[config.mk]
export PLATFORM = asap7
export DESIGN_NAME = acq_sequencer_flat
export DESIGN_NICKNAME = d
export VERILOG_FILES = /design/src/rtl/acq_sequencer_if.sv /design/src/rtl/acq_sequencer.sv /design/src/flat_wrapper.sv
export SDC_FILE = /design/constraint.sdc
export NUM_CORES = 1
export LEC_CHECK = 0
export BUFFER_PORTS_ARGS = -buffer_cell BUFx2_ASAP7_75t_R
export CORE_MARGIN = 1.2
export CORE_UTILIZATION = 30
export CORNER = TC
export CTS_CLUSTER_SIZE = 14
export DETAILED_ROUTE_END_ITERATION = 16
export SLEW_MARGIN = 20
export SYNTH_ARGS = -nofsm -noshare
export SYNTH_HDL_FRONTEND = slang
export SYNTH_SLANG_ARGS = --single-unit
[constraint.sdc]
# times in ps, capacitances in fF
create_clock -name aclk -period 576 [get_ports aclk]
set_input_delay 57.6 -clock aclk [delete_from_list [all_inputs] [get_ports aclk]]
set_output_delay 57.6 -clock aclk [all_outputs]
set_load 0.5 [all_outputs]
[src/rtl/acq_sequencer_if.sv]
// Host/packetizer-facing signal bundle for acq_sequencer: command, config,
// status, packetizer control and S2MM monitor taps.
interface acq_sequencer_if #(
    parameter int unsigned CNT_WIDTH = 16
);
    logic                 cmd_start;
    logic                 cmd_abort;
    logic [31:0]          cfg_packet_len;
    logic [CNT_WIDTH-1:0] cfg_num_packets;
    logic                 mon_tvalid;
    logic                 mon_tready;
    logic                 mon_tlast;
    logic                 pkt_aresetn;
    logic [31:0]          pkt_config;
    logic                 busy;
    logic                 done;
    logic                 aborted;
    logic                 cfg_error;
    logic [CNT_WIDTH-1:0] packets_done;
    logic [31:0]          beats_done;
    logic                 irq;
    logic                 irq_ack;

    // Host / environment side
    modport master (
        output cmd_start, cmd_abort, cfg_packet_len, cfg_num_packets,
        output mon_tvalid, mon_tready, mon_tlast, irq_ack,
        input  pkt_aresetn, pkt_config, busy, done, aborted, cfg_error,
        input  packets_done, beats_done, irq
    );

    // Sequencer side
    modport slave (
        input  cmd_start, cmd_abort, cfg_packet_len, cfg_num_packets,
        input  mon_tvalid, mon_tready, mon_tlast, irq_ack,
        output pkt_aresetn, pkt_config, busy, done, aborted, cfg_error,
        output packets_done, beats_done, irq
    );
endinterface

[src/rtl/acq_sequencer.sv]
// Acquisition sequencer: arms a packetizer by pulsing its reset, counts S2MM beats/packets, reports done/abort.
// Optional interrupt output enabled by defining ACQ_SEQUENCER_IRQ_EN.
module acq_sequencer #(
    parameter int unsigned RESET_CYCLES = 2,
    parameter int unsigned CNT_WIDTH    = 16
) (
    input  logic           aclk,
    input  logic           aresetn,
    acq_sequencer_if.slave bus
);
    localparam int unsigned LEN_W  = 32;
    localparam int unsigned BEAT_W = 32;
    localparam int unsigned ARM_W  = (RESET_CYCLES > 1) ? $clog2(RESET_CYCLES) : 1;

    localparam logic [1:0] S_IDLE   = 2'd0;
    localparam logic [1:0] S_ARM    = 2'd1;
    localparam logic [1:0] S_RUN    = 2'd2;
    localparam logic [1:0] S_FINISH = 2'd3;

    localparam logic [ARM_W-1:0]  ARM_LAST = ARM_W'(RESET_CYCLES - 1);
    localparam logic [BEAT_W-1:0] BEAT_MAX = '1;

    logic [1:0]           state_q, state_d;
    logic [ARM_W-1:0]     arm_cnt_q, arm_cnt_d;
    logic [LEN_W-1:0]     len_q, len_d;
    logic [CNT_WIDTH-1:0] num_q, num_d;
    logic [CNT_WIDTH-1:0] packets_q, packets_d;
    logic [BEAT_W-1:0]    beats_q, beats_d;
    logic                 aborted_q, aborted_d;
    logic                 cfg_error_q, cfg_error_d;
    logic                 pkt_aresetn_q, pkt_aresetn_d;
    logic [LEN_W-1:0]     pkt_config_q, pkt_config_d;
    logic                 busy_q, busy_d;
    logic                 done_q, done_d;
    logic                 hs;
    logic                 cfg_ok;

    assign hs     = bus.mon_tvalid & bus.mon_tready;
    assign cfg_ok = (bus.cfg_packet_len != '0) && (bus.cfg_num_packets != '0);

    // Next state, counters and registered outputs derived from the next state
    always_comb begin
        state_d     = state_q;
        arm_cnt_d   = arm_cnt_q;
        len_d       = len_q;
        num_d       = num_q;
        packets_d   = packets_q;
        beats_d     = beats_q;
        aborted_d   = aborted_q;
        cfg_error_d = cfg_error_q;

        case (state_q)
            S_IDLE: begin
                if (bus.cmd_start) begin
                    if (cfg_ok) begin
                        len_d       = bus.cfg_packet_len;
                        num_d       = bus.cfg_num_packets;
                        packets_d   = '0;
                        beats_d     = '0;
                        aborted_d   = 1'b0;
                        cfg_error_d = 1'b0;
                        arm_cnt_d   = '0;
                        state_d     = S_ARM;
                    end else begin
                        cfg_error_d = 1'b1;
                    end
                end
            end
            S_ARM: begin
                if (bus.cmd_abort) begin
                    aborted_d = 1'b1;
                    state_d   = S_IDLE;
                end else if (arm_cnt_q == ARM_LAST) begin
                    state_d = S_RUN;
                end else begin
                    arm_cnt_d = arm_cnt_q + ARM_W'(1);
                end
            end
            S_RUN: begin
                // The final beat is still counted when an abort lands on it; abort then wins
                if (hs) begin
                    if (beats_q != BEAT_MAX) begin
                        beats_d = beats_q + BEAT_W'(1);
                    end
                    if (bus.mon_tlast) begin
                        packets_d = packets_q + CNT_WIDTH'(1);
                        if ((packets_q + CNT_WIDTH'(1)) == num_q) begin
                            state_d = S_FINISH;
                        end
                    end
                end
                if (bus.cmd_abort) begin
                    aborted_d = 1'b1;
                    state_d   = S_IDLE;
                end
            end
            S_FINISH: begin
                state_d = S_IDLE;
            end
            default: begin
                state_d = S_IDLE;
            end
        endcase

        pkt_aresetn_d = (state_d == S_RUN);
        pkt_config_d  = (state_d == S_RUN) ? len_d : '0;
        busy_d        = (state_d == S_ARM) || (state_d == S_RUN);
        done_d        = (state_d == S_FINISH);
    end

    always_ff @(posedge aclk or negedge aresetn) begin
        if (!aresetn) begin
            state_q       <= S_IDLE;
            arm_cnt_q     <= '0;
            len_q         <= '0;
            num_q         <= '0;
            packets_q     <= '0;
            beats_q       <= '0;
            aborted_q     <= 1'b0;
            cfg_error_q   <= 1'b0;
            pkt_aresetn_q <= 1'b0;
            pkt_config_q  <= '0;
            busy_q        <= 1'b0;
            done_q        <= 1'b0;
        end else begin
            state_q       <= state_d;
            arm_cnt_q     <= arm_cnt_d;
            len_q         <= len_d;
            num_q         <= num_d;
            packets_q     <= packets_d;
            beats_q       <= beats_d;
            aborted_q     <= aborted_d;
            cfg_error_q   <= cfg_error_d;
            pkt_aresetn_q <= pkt_aresetn_d;
            pkt_config_q  <= pkt_config_d;
            busy_q        <= busy_d;
            done_q        <= done_d;
        end
    end

`ifdef ACQ_SEQUENCER_IRQ_EN
    logic irq_q, irq_d;

    // Set on a rising done/aborted; a coincident ack loses to the set
    always_comb begin
        irq_d = irq_q;
        if ((done_d && !done_q) || (aborted_d && !aborted_q)) begin
            irq_d = 1'b1;
        end else if (bus.irq_ack) begin
            irq_d = 1'b0;
        end
    end

    always_ff @(posedge aclk or negedge aresetn) begin
        if (!aresetn) begin
            irq_q <= 1'b0;
        end else begin
            irq_q <= irq_d;
        end
    end

    assign bus.irq = irq_q;
`else
    logic unused_irq_ack;

    assign unused_irq_ack = bus.irq_ack;
    assign bus.irq        = 1'b0;
`endif

    assign bus.pkt_aresetn  = pkt_aresetn_q;
    assign bus.pkt_config   = pkt_config_q;
    assign bus.busy         = busy_q;
    assign bus.done         = done_q;
    assign bus.aborted      = aborted_q;
    assign bus.cfg_error    = cfg_error_q;
    assign bus.packets_done = packets_q;
    assign bus.beats_done   = beats_q;

endmodule

[src/flat_wrapper.sv]
// flat-port wrapper written by rule: the top's interface ports become plain ports
module acq_sequencer_flat 
#(
    parameter int unsigned RESET_CYCLES = 2,
    parameter int unsigned CNT_WIDTH    = 16
)
  (aclk, aresetn, bus_cmd_start, bus_cmd_abort, bus_cfg_packet_len, bus_cfg_num_packets, bus_mon_tvalid, bus_mon_tready, bus_mon_tlast, bus_irq_ack, bus_pkt_aresetn, bus_pkt_config, bus_busy, bus_done, bus_aborted, bus_cfg_error, bus_packets_done, bus_beats_done, bus_irq);
  acq_sequencer_if #(.CNT_WIDTH(CNT_WIDTH)) bus_i ();
  input  logic aclk;
  input  logic aresetn;
  input wire logic [$bits(bus_i.cmd_start)-1:0] bus_cmd_start;
  input wire logic [$bits(bus_i.cmd_abort)-1:0] bus_cmd_abort;
  input wire logic [$bits(bus_i.cfg_packet_len)-1:0] bus_cfg_packet_len;
  input wire logic [$bits(bus_i.cfg_num_packets)-1:0] bus_cfg_num_packets;
  input wire logic [$bits(bus_i.mon_tvalid)-1:0] bus_mon_tvalid;
  input wire logic [$bits(bus_i.mon_tready)-1:0] bus_mon_tready;
  input wire logic [$bits(bus_i.mon_tlast)-1:0] bus_mon_tlast;
  input wire logic [$bits(bus_i.irq_ack)-1:0] bus_irq_ack;
  output wire logic [$bits(bus_i.pkt_aresetn)-1:0] bus_pkt_aresetn;
  output wire logic [$bits(bus_i.pkt_config)-1:0] bus_pkt_config;
  output wire logic [$bits(bus_i.busy)-1:0] bus_busy;
  output wire logic [$bits(bus_i.done)-1:0] bus_done;
  output wire logic [$bits(bus_i.aborted)-1:0] bus_aborted;
  output wire logic [$bits(bus_i.cfg_error)-1:0] bus_cfg_error;
  output wire logic [$bits(bus_i.packets_done)-1:0] bus_packets_done;
  output wire logic [$bits(bus_i.beats_done)-1:0] bus_beats_done;
  output wire logic [$bits(bus_i.irq)-1:0] bus_irq;
  assign bus_i.cmd_start = bus_cmd_start;
  assign bus_i.cmd_abort = bus_cmd_abort;
  assign bus_i.cfg_packet_len = bus_cfg_packet_len;
  assign bus_i.cfg_num_packets = bus_cfg_num_packets;
  assign bus_i.mon_tvalid = bus_mon_tvalid;
  assign bus_i.mon_tready = bus_mon_tready;
  assign bus_i.mon_tlast = bus_mon_tlast;
  assign bus_i.irq_ack = bus_irq_ack;
  assign bus_pkt_aresetn = bus_i.pkt_aresetn;
  assign bus_pkt_config = bus_i.pkt_config;
  assign bus_busy = bus_i.busy;
  assign bus_done = bus_i.done;
  assign bus_aborted = bus_i.aborted;
  assign bus_cfg_error = bus_i.cfg_error;
  assign bus_packets_done = bus_i.packets_done;
  assign bus_beats_done = bus_i.beats_done;
  assign bus_irq = bus_i.irq;
  acq_sequencer #(.RESET_CYCLES(RESET_CYCLES), .CNT_WIDTH(CNT_WIDTH)) u_core (.aclk(aclk), .aresetn(aresetn), .bus(bus_i));
endmodule
==> out/results.txt, run 1 <==
The run finished with clean final reports. The cell at the slowest stage of the critical path was OR4x1_ASAP7_75t_R. After floorplanning, the core was divided into 69 placement rows.

Sorting the synthesized cells by area gives the leading types as DFFASRHQNx1_ASAP7_75t_R 49%, INVx1_ASAP7_75t_R 4.0%, NAND2x1_ASAP7_75t_R 3.9%. Global-route wire length before repair: 3770 microns. The floorplan die area was 449 sq um; the final critical-path share of the clock period was 81.4%. The leakage power figure came out at 93.6 nW. The M3 routing resource usage after global routing is 12.5%, and the clock period minus worst slack is 469 ps. The maximum fanout count along the critical path was 13. Tracing the worst setup path back leads to its startpoint at u_core.bus.packets_done[0]. Library cell occupying the most area in the post-synthesis netlist: DFFASRHQNx1_ASAP7_75t_R. After synthesis, the most frequently instantiated cells are 136 x DFFASRHQNx1_ASAP7_75t_R, 96 x INVx1_ASAP7_75t_R, 47 x NAND2x1_ASAP7_75t_R. For this run, design rule violations remaining after detail routing come to 0. The switching power share of the total is 34.6%, and the proportion of synthesized chip area in sequential cells is 48.7%. The number of clock sinks seen by CTS is 136.

STA classifies the critical path startpoint as a flop. Global routing consumed, over all layers together, 6.60% of the routing resources. The tools report the power spent charging and discharging nets as 0.375 mW.

The tree is rooted in a BUFx4_ASAP7_75t_R. Critical path data required time: 654 ps. Static timing analysis puts the maximum clock frequency at 2.13 GHz. The wire-length estimate of the detail-placed layout is 1730 microns.

TritonCTS built the clock tree. Setup repair after global routing left no endpoint under its margin. On the worst path, the slowest cell contributes a delay of 84 ps. Worst vdd rail ir drop: 2.03 mV. Part of the power in the clock network: 26.0%. In the synthesized netlist the dominant register cell turns out to be DFFASRHQNx1_ASAP7_75t_R. The y dimension of the die came out at 21.2 microns.

The tools report the post-cts sizing count as 0. The count of final max-slew check failures came out at 0. The transition time of the tightest slew-check pin works out to 236 ps.

The path class of the tightest hold or removal check is primary input to flop. The final hold violation count came out at 0. The count of max-cap constraint violations is 0, and the detailed-route wire length per cell is 2.06 microns.

Entering global routing, the biggest net connects 91 pins. Number of iterations in the first detailed-routing pass: 3. Die extent in x: 21.2 microns. The run gives 0.542 as the weighted congestion reported at the end of routability-driven placement.

In this run the number of H-tree levels came out at 4. The via count of the first global-routing pass is 7189. The element type at the critical path end is a flop.

The mapped netlist covers 106 sq um. Synthesis handed over a netlist of 734 instances. The total overflow left after global routing is 0. In this run the most used layer during global routing was M2.

By startpoint and endpoint, the worst setup path is classified as flop to flop. After detailed routing, the total wire length is 2410 microns. Clock skew on the completed layout was measured at 5.82 ps. The tools report the later-pin clock latency in the skew report as 87 ps. The tools report the post-route antenna net violation count as 0. For the total clock buffers created by CTS, the log shows 17. After clock tree synthesis, the clock-pin slew on the worst setup and hold paths is 16 ps. The share of post-route cells with drive strength above 1 was 33.5%. For this run, the post-layout net count is 1072.

The sequential group share of total power was 36.8%; the M2 track utilization from global routing was 14.8%. By instance count, the cell type seen most on the critical path is OR4x1_ASAP7_75t_R. For the final routed database, the setup TNS stands at 0 ps.

The longest clock path from root to sink contains 2 buffers. After synthesis, the netlist uses 37 different library cells. Traced cell by cell, the critical path runs through OR4x1, NOR3x1, XNOR2x2, AO221x1, OR4x1, BUFx6f, AND4x1. Average cell area after synthesis: 0.144 sq um. Compared with the post-synthesis result, the final layout area differs by 23.4%. Summed over its instances, the top area cell type makes up 48.7% of the synthesized netlist area.

The run gives 30.4% as the effective utilization at floorplan. Synthesis inferred 136 register bits. The path depth of the worst reg2reg path came out at 7.

In the synthesized netlist the async set-or-reset flop fraction comes to 100%. The Yosys warning count is 1, and the count of inserted antenna diode cells is 0. The total of buffers placed on input and output ports was 139; the global routing M4 resource utilization was 2.30%.

The count of filler cells inserted in the layout is 1730. The mean number of vias per cell is 6.67. The end point of the critical path was u_core.bus.pkt_config[20]. Post-layout total power: 1.08 mW. The worst register-to-register path begins at u_core.bus.packets_done[0].

Among all cell types in the netlist, the one instantiated most often is DFFASRHQNx1_ASAP7_75t_R. Combinational logic burns 37.2% of the power. For the worst setup path, the data arrival time is 546 ps. The tools report the via count as 7785. Dividing total power by cell area gives a power density of 8280 nW/um^2. The tools report the endpoint of the lowest-slack register-to-register path as u_core.bus.pkt_config[20]. The core region is 349 sq um. The number of setup violations in the final report was 0; the flop-to-flop setup slack was 107 ps.

The detailed router finished its first iteration with 197 violations. The tools report the normalized max-slew margin as 26.3%. The tools report the count of pins on the block boundary as 142.

Internal power comes to 0.707 mW.
[flip-flops by register name, indices dropped and copies added (netlist names)]
| name | count |
|---|---|
| u_core.bus.beats_done | 32 |
| u_core.bus.done | 1 |
| u_core.bus.busy | 1 |
| u_core.arm_cnt_q | 1 |
| u_core.bus.pkt_config | 32 |
| u_core.bus.packets_done | 16 |
| u_core.bus.cfg_error | 1 |
| u_core.num_q | 16 |
| u_core.state_q | 2 |
| u_core.bus.aborted | 1 |
| u_core.bus.pkt_aresetn | 1 |
| u_core.len_q | 32 |
[stage by stage]
step	std cells	area, sq um	worst slack, ps	hold WS [ps]	utilization [%]
floorplan	869	112	175	36.4	-
global placement	1116	124	109	60.9	35.5
detailed placement	1116	124	111	61.6	35.5
CTS	1165	130	105	2.65	37.3
global route	1167	131	89.1	0.164	37.4
finish	1167	131	107	6.91	37.4
[worst min path at each step]
stage | start | endpoint | slack, ps | depth (start not counted)
after detailed placement | u_core.bus.beats_done[4] | u_core.bus.beats_done[4] | 62 | 1
after floorplan | aresetn | u_core.arm_cnt_q | 36 | 0
after global placement | u_core.arm_cnt_q | u_core.arm_cnt_q | 61 | 1
final | bus_cfg_num_packets[13] | u_core.num_q[13] | 7 | 3
after global routing | bus_cfg_num_packets[4] | u_core.num_q[4] | 0.2 | 3
after CTS | bus_cfg_num_packets[4] | u_core.num_q[4] | 3 | 3
[what timing repair did]
action	4_1_cts	5_1_grt
setup endpoints to repair	0	0
setup buffers	0	0
endpoints found under the hold margin	23	3
hold buffers	17	1
[per-layer routing]
| layer | routed length [microns] | vias up |
|---|---|---|
| M4 | 187 | 116 |
| M3 | 1150 | 398 |
| M5 | 128 | 0 |
| M2 | 945 | 4345 |
| M1 | - | 2926 |
| M7 | 0 | - |
| M6 | 0 | 0 |
[power by group through the flow]
stage	Clock (mW)	Sequential, mW	Combinational [mW]
after CTS	0.286	0.399	0.403
final	0.281	0.398	0.403
after global routing	0.296	0.404	0.428
after global placement	0	0.403	0.396
after floorplan	0	0.390	0.334
after detailed placement	0	0.404	0.399
[cell type report]
class,count,area [sq um],area share [%]
clock buffers,21,4.05,3.10
clock inverters,11,1.06,0.814
inverters,96,4.20,3.21
multi-input cells,459,46.8,35.8
flip-flops and latches,136,51.6,39.4
well taps,138,4.02,3.08
tie cells,137,5.99,4.59
repair buffers,169,13.0,9.98
[cells by family after synthesis]
group | count (synthesis) | share of synthesized area, %
other | 2 | 0.0826
XOR/XNOR | 25 | 3.80
buffers and inverters | 137 | 7.13
flip-flops | 136 | 48.7
AO/OA/AOI/OAI | 141 | 14.6
AND/OR/NAND/NOR | 293 | 25.8
[placed cells by master (no fill, tap or decap), drive strengths merged]
| cell | instances |
|---|---|
| NAND2 | 47 |
| OA31 | 1 |
| OA21 | 27 |
| DFFASRHQN | 136 |
| OR5 | 14 |
| BUF | 190 |
| OAI21 | 25 |
| TIEHI | 136 |
| XNOR2 | 20 |
| TIELO | 1 |
| NOR2 | 20 |
| OR4 | 25 |
| AO221 | 1 |
| OA211 | 2 |
| NAND3 | 1 |
| AND2 | 43 |
| NOR3 | 2 |
| XOR2 | 5 |
| AO32 | 13 |
| OA33 | 1 |
| AO21 | 46 |
| OR2 | 44 |
| AOI21 | 10 |
| AND4 | 37 |
| AOI211 | 4 |
| INV | 107 |
| OAI22 | 1 |
| AOI22 | 10 |
| AND3 | 13 |
| OR3 | 43 |
| AND5 | 4 |
[critical path, delay by kind of cell, from the launching register on]
kind / cells / cell delay [ps]
AND/OR/NAND/NOR: 4 / 243
AO/OA/AOI/OAI: 1 / 34
XOR/XNOR: 1 / 48
flip-flops: 1 / 80
buffers and inverters: 1 / 43
No activity file was read; power rests on OpenSTA's default activity.
==> inputs of run 2 (changes only) <==
==> constraint.sdc (replaced) <==
# times in ps, capacitances in fF
create_clock -name aclk -period 440 [get_ports aclk]
set_input_delay 44 -clock aclk [delete_from_list [all_inputs] [get_ports aclk]]
set_output_delay 44 -clock aclk [all_outputs]
set_load 0.5 [all_outputs]
==> run 2 against run 1 <==
Compared with the run above:
- sequential power is 30% higher
- sequential cell count stayed put
- design area is 4.0% higher
- cell count is 5.6% higher
- critical path depth stayed put
- non-clock buffer count is 65 higher
- count of clock-buffer cells in the layout is 4 higher
- sequential share of layout area is 1.5 points lower
==> out/results.txt, run 2 (synthesis gave the netlist of run 1 again) <==
The run finished with clean final reports. Post-layout instance area: 136 sq um (+4.0%). For the placed instance area, the log shows 125 sq um (+1.3%).

The total number of nets in the final design was 1137 (+6.1%). The run gives 0 (unchanged) as the post-route antenna net violation count. The worst setup path is of the flop to flop kind.

The transition time of the tightest slew-check pin is 208 ps (-27.8 ps). For the wire length reported by the detailed router, the log shows 2460 microns (+2.2%). The final critical-path share of the clock period came out at 95.4% (+14 points).

For the weighted congestion reported at the end of routability-driven placement, the log shows 0.548 (+1.2%). The count of pins on the block boundary is 142 (unchanged). Worst hold slack: 6.73 ps (-0.178 ps). Worst setup slack after layout: 20.4 ps (-87.0 ps). The remaining global-route overflow came out at 0 (unchanged). Setup repair after global routing left no endpoint under its margin. The via count came out at 8016 (+3.0%).

The tools report the number of setup violations in the final report as 0 (unchanged). The startpoint kind of the worst setup timing path was a flop. The die extent in x came out at 21.2 microns (unchanged).

For the total clock buffers created by CTS, the log shows 17 (unchanged). The effective utilization at floorplan is 30.4% (unchanged). The tools report the critical path data required time as 517 ps (-136 ps). The run gives 0 ps (unchanged) as the setup TNS. TritonCTS built the clock tree. The tools report the endpoint of the lowest-slack register-to-register path as u_core.bus.pkt_aresetn. The share of post-route cells with drive strength above 1 was 37.5% (+3.9 points). The clock period minus worst slack is 420 ps (-49.0 ps).

The count of H-tree levels built during CTS came out at 4 (unchanged). The maximum fanout count along the critical path was 34 (+21); the count of inserted antenna diode cells was 0 (unchanged). The classification of the worst-slack hold path is primary input to async pin.

Normalized max-slew margin: 35.0% (+8.7 points). For the data arrival time of the critical path, the log shows 497 ps (-49 ps). The run gives 136 (unchanged) as the number of clock sinks seen by CTS. The number of iterations in the first detailed-routing pass was 3 (unchanged); the path depth of the worst reg2reg path was 7 (unchanged). The number of DRC markers in iteration 0 was 156 (-21%); the highest attainable clock frequency was 2.38 GHz (+12%). The number of remaining DRC errors is 0 (unchanged). The library cells used most frequently in the layout, excluding fill and tap cells, are 206 x BUFx2_ASAP7_75t_R, 136 x DFFASRHQNx1_ASAP7_75t_R, 136 x TIEHIx1_ASAP7_75t_R.

Largest net degree at the start of global routing: 67 (-26%). Core region area: 349 sq um (unchanged). The detailed-placement wirelength estimate came out at 1760 microns (+2.1%). The y dimension of the die was 21.2 microns (unchanged). For the floorplan die area, the log shows 449 sq um (unchanged). The tree is rooted in a BUFx4_ASAP7_75t_R. Count of max-cap constraint violations: 0 (unchanged). The worst setup path is captured at a flop. The largest clock skew in the final design came out at 5.75 ps (-0.0732 ps). The post-cts sizing count was 0 (unchanged). The flop-to-flop setup slack was 20 ps (-87 ps); the mean number of vias per cell was 6.51 (-2.5%).

The count of final max-slew check failures was 0 (unchanged); the detailed-route wire length per cell was 2.00 microns (-3.2%). The power density over the cells works out to 10700 nW/um^2 (+29%). The worst slack at placement is 33.6 ps (-77.4 ps), and the via count of the first global-routing pass is 7518 (+4.6%). The total number of placement rows was 69 (unchanged); the final hold violation count was 0 (unchanged). The synthesis-to-finish area growth is 28.3%. The clock-pin slew on the worst setup and hold paths works out to 16 ps (about the same). The total of buffers placed on input and output ports was 139 (unchanged). The later-pin clock latency in the skew report is 86 ps (about the same), and the overall routing resource usage is 6.82% (+0.22 points). For the maximum clock insertion buffer count, the log shows 2 (unchanged). The leakage power figure is 100 nW (+6.8%). The library cell used most frequently in the layout, excluding fill and tap cells, is BUFx2_ASAP7_75t_R.

The startpoint of the lowest-slack register-to-register path was u_core.bus.packets_done[3]. For the global-route wire length before repair, the log shows 3930 microns (+4.2%). The worst vdd rail ir drop is 2.65 mV (+30%).
-- run 2: how the worst max path moves through the flow --
stage | slack [ps] | depth (start not counted) | end | startpoint
6_report | 20 | 7 | u_core.bus.pkt_aresetn | u_core.bus.packets_done[3]
5_1_grt | 12 | 7 | u_core.bus.pkt_aresetn | u_core.bus.packets_done[3]
4_1_cts | 30 | 7 | u_core.bus.pkt_aresetn | u_core.bus.packets_done[3]
3_5_place_dp | 34 | 7 | u_core.bus.pkt_aresetn | u_core.bus.packets_done[3]
3_3_place_gp | 34 | 7 | u_core.bus.pkt_aresetn | u_core.bus.packets_done[3]
2_1_floorplan | 39 | 9 | u_core.bus.beats_done[3] | u_core.bus.beats_done[0]
-- run 2: final cells by class --
class                   instances  area [sq um]
clock buffers                  25          4.91
clock inverters                 7         0.612
fillers                      1743           213
inverters                      96          4.20
multi-input cells             459          46.8
flip-flops and latches        136          51.6
well taps                     138          4.02
tie cells                     137          5.99
repair buffers                234          17.9
-- run 2: where the power goes --
part | total (mW) | switching (mW) | internal, mW
Sequential | 0.519 | 0.0775 | 0.441
Clock | 0.390 | 0.154 | 0.236
Combinational | 0.544 | 0.252 | 0.292
Total | 1.45 | 0.484 | 0.969
-- run 2: stage by stage --
step                      instances  power, mW  utilization, %
final                          1232       1.45            38.9
after floorplan                 869      0.947               -
after global placement         1132       1.06            35.9
after global routing           1232       1.51            38.9
after CTS                      1231       1.46            38.9
after detailed placement       1132       1.06            35.9
-- run 2: per-layer routing --
layer / track usage [%] / routed length [microns] / vias to the layer above
M3: 13.4 / 1200 / 401
M4: 2.21 / 180 / 124
M6: 0 / 0 / 0
M1: - / - / 3056
M2: 15.0 / 948 / 4431
M7: 0 / 0 / -
M5: 2.80 / 128 / 4
-- run 2: repair_timing --
| item | in CTS | in global routing |
|---|---|---|
| hold buffers | 67 | 1 |
| endpoints found under the setup margin | 0 | 0 |
| setup buffers | 0 | 0 |
| hold endpoints to repair | 123 | 9 |
-- run 2: critical path: stages (launching register included) --
cell and delay, ps:
DFFASRHQNx1_ASAP7_75t_R 64, OR4x1_ASAP7_75t_R 80, NOR3x1_ASAP7_75t_R 60, XNOR2x2_ASAP7_75t_R 48, AO221x1_ASAP7_75t_R 33, OR4x1_ASAP7_75t_R 40, BUFx6f_ASAP7_75t_R 29, AND2x2_ASAP7_75t_R 37
==> inputs of run 3 (changes only) <==
--- a/config.mk
+++ b/config.mk
@@ -9,6 +9,7 @@
 export CORE_MARGIN = 1.2
 export CORE_UTILIZATION = 30
 export CORNER = TC
+export CTS_BUF_LIST = BUFx4_ASAP7_75t_R
 export CTS_CLUSTER_SIZE = 14
 export DETAILED_ROUTE_END_ITERATION = 16
 export SLEW_MARGIN = 20
==> run 3 against run 2 <==
Compared with the run above:
- register-to-register slack about the same
- design area down 2.5%
- non-clock buffer count down 9
- largest power group unchanged
- core utilization down 0.96 points
- first-iteration DRC count up 3.8%
- critical path depth unchanged
- cell count down 0.73%
- global-route usage down 0.090 points
- critical path type unchanged
- largest cell class unchanged
==> out/results.txt, run 3 (synthesis gave the netlist of run 1 again) <==
The worst hold path startpoint was bus_mon_tlast. The largest net degree at the start of global routing was 67 (unchanged). The clock-pin slew on the worst setup and hold paths came out at 25 ps (+9 ps). The count of max-cap constraint violations is 0 (unchanged). Number of DRC markers in iteration 0: 162 (+3.8%). The logs give 0 (unchanged) for the post-cts sizing count and 34.7% (-0.27 points) for the normalized max-slew margin. The number of clock sinks seen by CTS is 136 (unchanged), and the highest attainable clock frequency is 2.39 GHz (+0.15%).

The critical path data required time is 510 ps (-7 ps), and the count of pins on the block boundary is 142 (unchanged). The worst hold path cell count was 3; the part of the power in the clock network was 17.5% (-9.4 points). The final critical-path share of the clock period came out at 95.2% (-0.14 points).

The number of hold buffers added after cts is 39 (-42%), and the post-route antenna net violation count is 0 (unchanged). The element type at the critical path end was a flop. The sequential group share of total power is 40.3% (+4.6 points), and the synthesis-to-finish area growth is 25.1%. The run gives 449 sq um (unchanged) as the floorplan die area. The startpoint-to-endpoint class of the critical path was flop to flop.

Endpoint of the lowest-slack register-to-register path: u_core.bus.pkt_aresetn. The switching power share of the total was 36.8% (+3.5 points); the detailed-placement wirelength estimate was 1760 microns (unchanged). The tools report the count of inserted antenna diode cells as 0 (unchanged).

TritonCTS built the clock tree. The transition time of the tightest slew-check pin came out at 209 ps (+0.877 ps). The largest clock skew in the final design was 6.46 ps (+0.715 ps).

In the layout the commonest cells are 197 x BUFx2_ASAP7_75t_R, 136 x DFFASRHQNx1_ASAP7_75t_R, 136 x TIEHIx1_ASAP7_75t_R. For the worst setup slack after layout, the log shows 21.0 ps (+0.618 ps). In this run the critical register-to-register path is launched from u_core.bus.packets_done[3]. Number of remaining DRC errors: 0 (unchanged). The placed instance area was 125 sq um (unchanged); the post-CTS setup buffer count was 0 (unchanged). The relative contribution of combinational cells to total power is 42.2% (+4.8 points), and the post-layout instance area is 133 sq um (-2.5%).

The maximum fanout count along the critical path works out to 34 (unchanged). The logs give 2460 microns (about the same) for the wire length reported by the detailed router and 69 (unchanged) for the total number of placement rows. Via count of the first global-routing pass: 7352 (-2.2%).

The count of H-tree levels built during CTS came out at 4 (unchanged). The flow ran to the end, and the final reports show no timing, DRC or antenna violations. The overall routing resource usage is 6.73% (-0.090 points), and the setup TNS is 0 ps (unchanged). For the weighted congestion reported at the end of routability-driven placement, the log shows 0.548 (unchanged). The data arrival time of the critical path came out at 489 ps (-7 ps).

The number of setup violations in the final report was 0 (unchanged). For the global-route wire length before repair, the log shows 3880 microns (-1.4%). For hold timing, the worst endpoint is u_core.bus.packets_done[4]. The maximum clock insertion buffer count is 2 (unchanged), and the internal power consumption is 0.810 mW (-16%). The tools report the total number of nets in the final design as 1128 (-0.79%). The core region area was 349 sq um (unchanged).

The count of final max-slew check failures is 0 (unchanged), and the effective utilization at floorplan is 30.4% (unchanged). The worst vdd rail ir drop is 2.07 mV (-22%), and the total of buffers placed on input and output ports is 139 (unchanged). The power density over the cells is 9680 nW/um^2 (-9.5%). The y dimension of the die works out to 21.2 microns (unchanged). The later-pin clock latency in the skew report is 78 ps (-8 ps). The path depth of the worst reg2reg path was 7 (unchanged); the via count was 8059 (+0.54%). CTS placed an instance of BUFx4_ASAP7_75t_R at the clock tree root.

Leaving out fill and tap cells, the most frequent cell in the layout is BUFx2_ASAP7_75t_R. Detailed-route wire length per cell: 2.01 microns (+0.69%). For the number of iterations in the first detailed-routing pass, the log shows 3 (unchanged). The classification of the worst-slack hold path is primary input to flop. The run gives 94.6 nW (-5.5%) as the leakage power figure. The final hold violation count was 0 (unchanged). The flop-to-flop setup slack is 21 ps (about the same). The clock period minus worst slack came out at 419 ps (-0.618 ps). The tools report the power spent charging and discharging nets as 0.472 mW (-2.4%). The startpoint kind of the worst setup timing path is a flop.

The worst hold slack is 7.66 ps (+0.936 ps). The total clock buffers created by CTS came out at 17 (unchanged). The worst slack at placement was 33.6 ps (unchanged).

The share of post-route cells with drive strength above 1 was 37.0% (-0.52 points); the die extent in x was 21.2 microns (unchanged). The remaining global-route overflow is 0 (unchanged). The mean number of vias per cell works out to 6.59 (+1.3%). Setup repair after global routing left no endpoint under its margin.
==> run 3: changes by cell type in the layout (fill, tap and decap cells not counted) <==
cell | previous run | this run
BUFx10_ASAP7_75t_R | 21 | 0
BUFx8_ASAP7_75t_R | 3 | 0
BUFx2_ASAP7_75t_R | 206 | 197
INVx2_ASAP7_75t_R | 0 | 8
BUFx4_ASAP7_75t_R | 2 | 18
==> run 3: worst max-delay path by stage <==
| stage | end | slack (ps) | cells past startpoint | start |
|---|---|---|---|---|
| after detailed placement | u_core.bus.pkt_aresetn | 34 | 7 | u_core.bus.packets_done[3] |
| final | u_core.bus.pkt_aresetn | 21 | 7 | u_core.bus.packets_done[3] |
| after global placement | u_core.bus.pkt_aresetn | 34 | 7 | u_core.bus.packets_done[3] |
| after floorplan | u_core.bus.beats_done[3] | 39 | 9 | u_core.bus.beats_done[0] |
| after global routing | u_core.bus.pkt_aresetn | 12 | 7 | u_core.bus.packets_done[3] |
| after CTS | u_core.bus.pkt_aresetn | 30 | 7 | u_core.bus.packets_done[3] |
==> run 3: power groups by stage <==
stage / Clock (mW) / Sequential, mW / Combinational (mW)
2_1_floorplan: 0 / 0.511 / 0.437
3_3_place_gp: 0 / 0.526 / 0.532
3_5_place_dp: 0 / 0.526 / 0.537
4_1_cts: 0.230 / 0.517 / 0.544
5_1_grt: 0.242 / 0.524 / 0.575
6_report: 0.225 / 0.516 / 0.542
==> run 3: stage by stage <==
stage	utilization (%)	total power [mW]	std cells
floorplan	-	0.947	869
global placement	35.9	1.06	1132
detailed placement	35.9	1.06	1132
CTS	37.6	1.29	1203
global route	38.0	1.34	1223
finish	38.0	1.28	1223
==> run 3: routing by layer <==
layer	wire length (microns)	track usage (%)
M2	952	14.8
M3	1210	13.3
M7	0	0
M6	0	0
M4	169	2.25
M5	125	2.61
==> run 3: worst max-delay path, cell delays in order, from the launching register on <==
cell,delay (ps)
DFFASRHQNx1_ASAP7_75t_R,67
OR4x1_ASAP7_75t_R,80
NOR3x1_ASAP7_75t_R,60
XNOR2x2_ASAP7_75t_R,48
AO221x1_ASAP7_75t_R,33
OR4x1_ASAP7_75t_R,40
BUFx6f_ASAP7_75t_R,29
AND2x2_ASAP7_75t_R,36
==> run 3: area by class of cell <==
cell class | count | area, sq um
clock buffer | 17 | 1.74
clock inverter | 15 | 1.08
fill | 1752 | 217
inverter | 96 | 4.20
multi-input combinational | 459 | 46.8
sequential | 136 | 51.6
tap | 138 | 4.02
tie | 137 | 5.99
timing repair buffer | 225 | 17.2
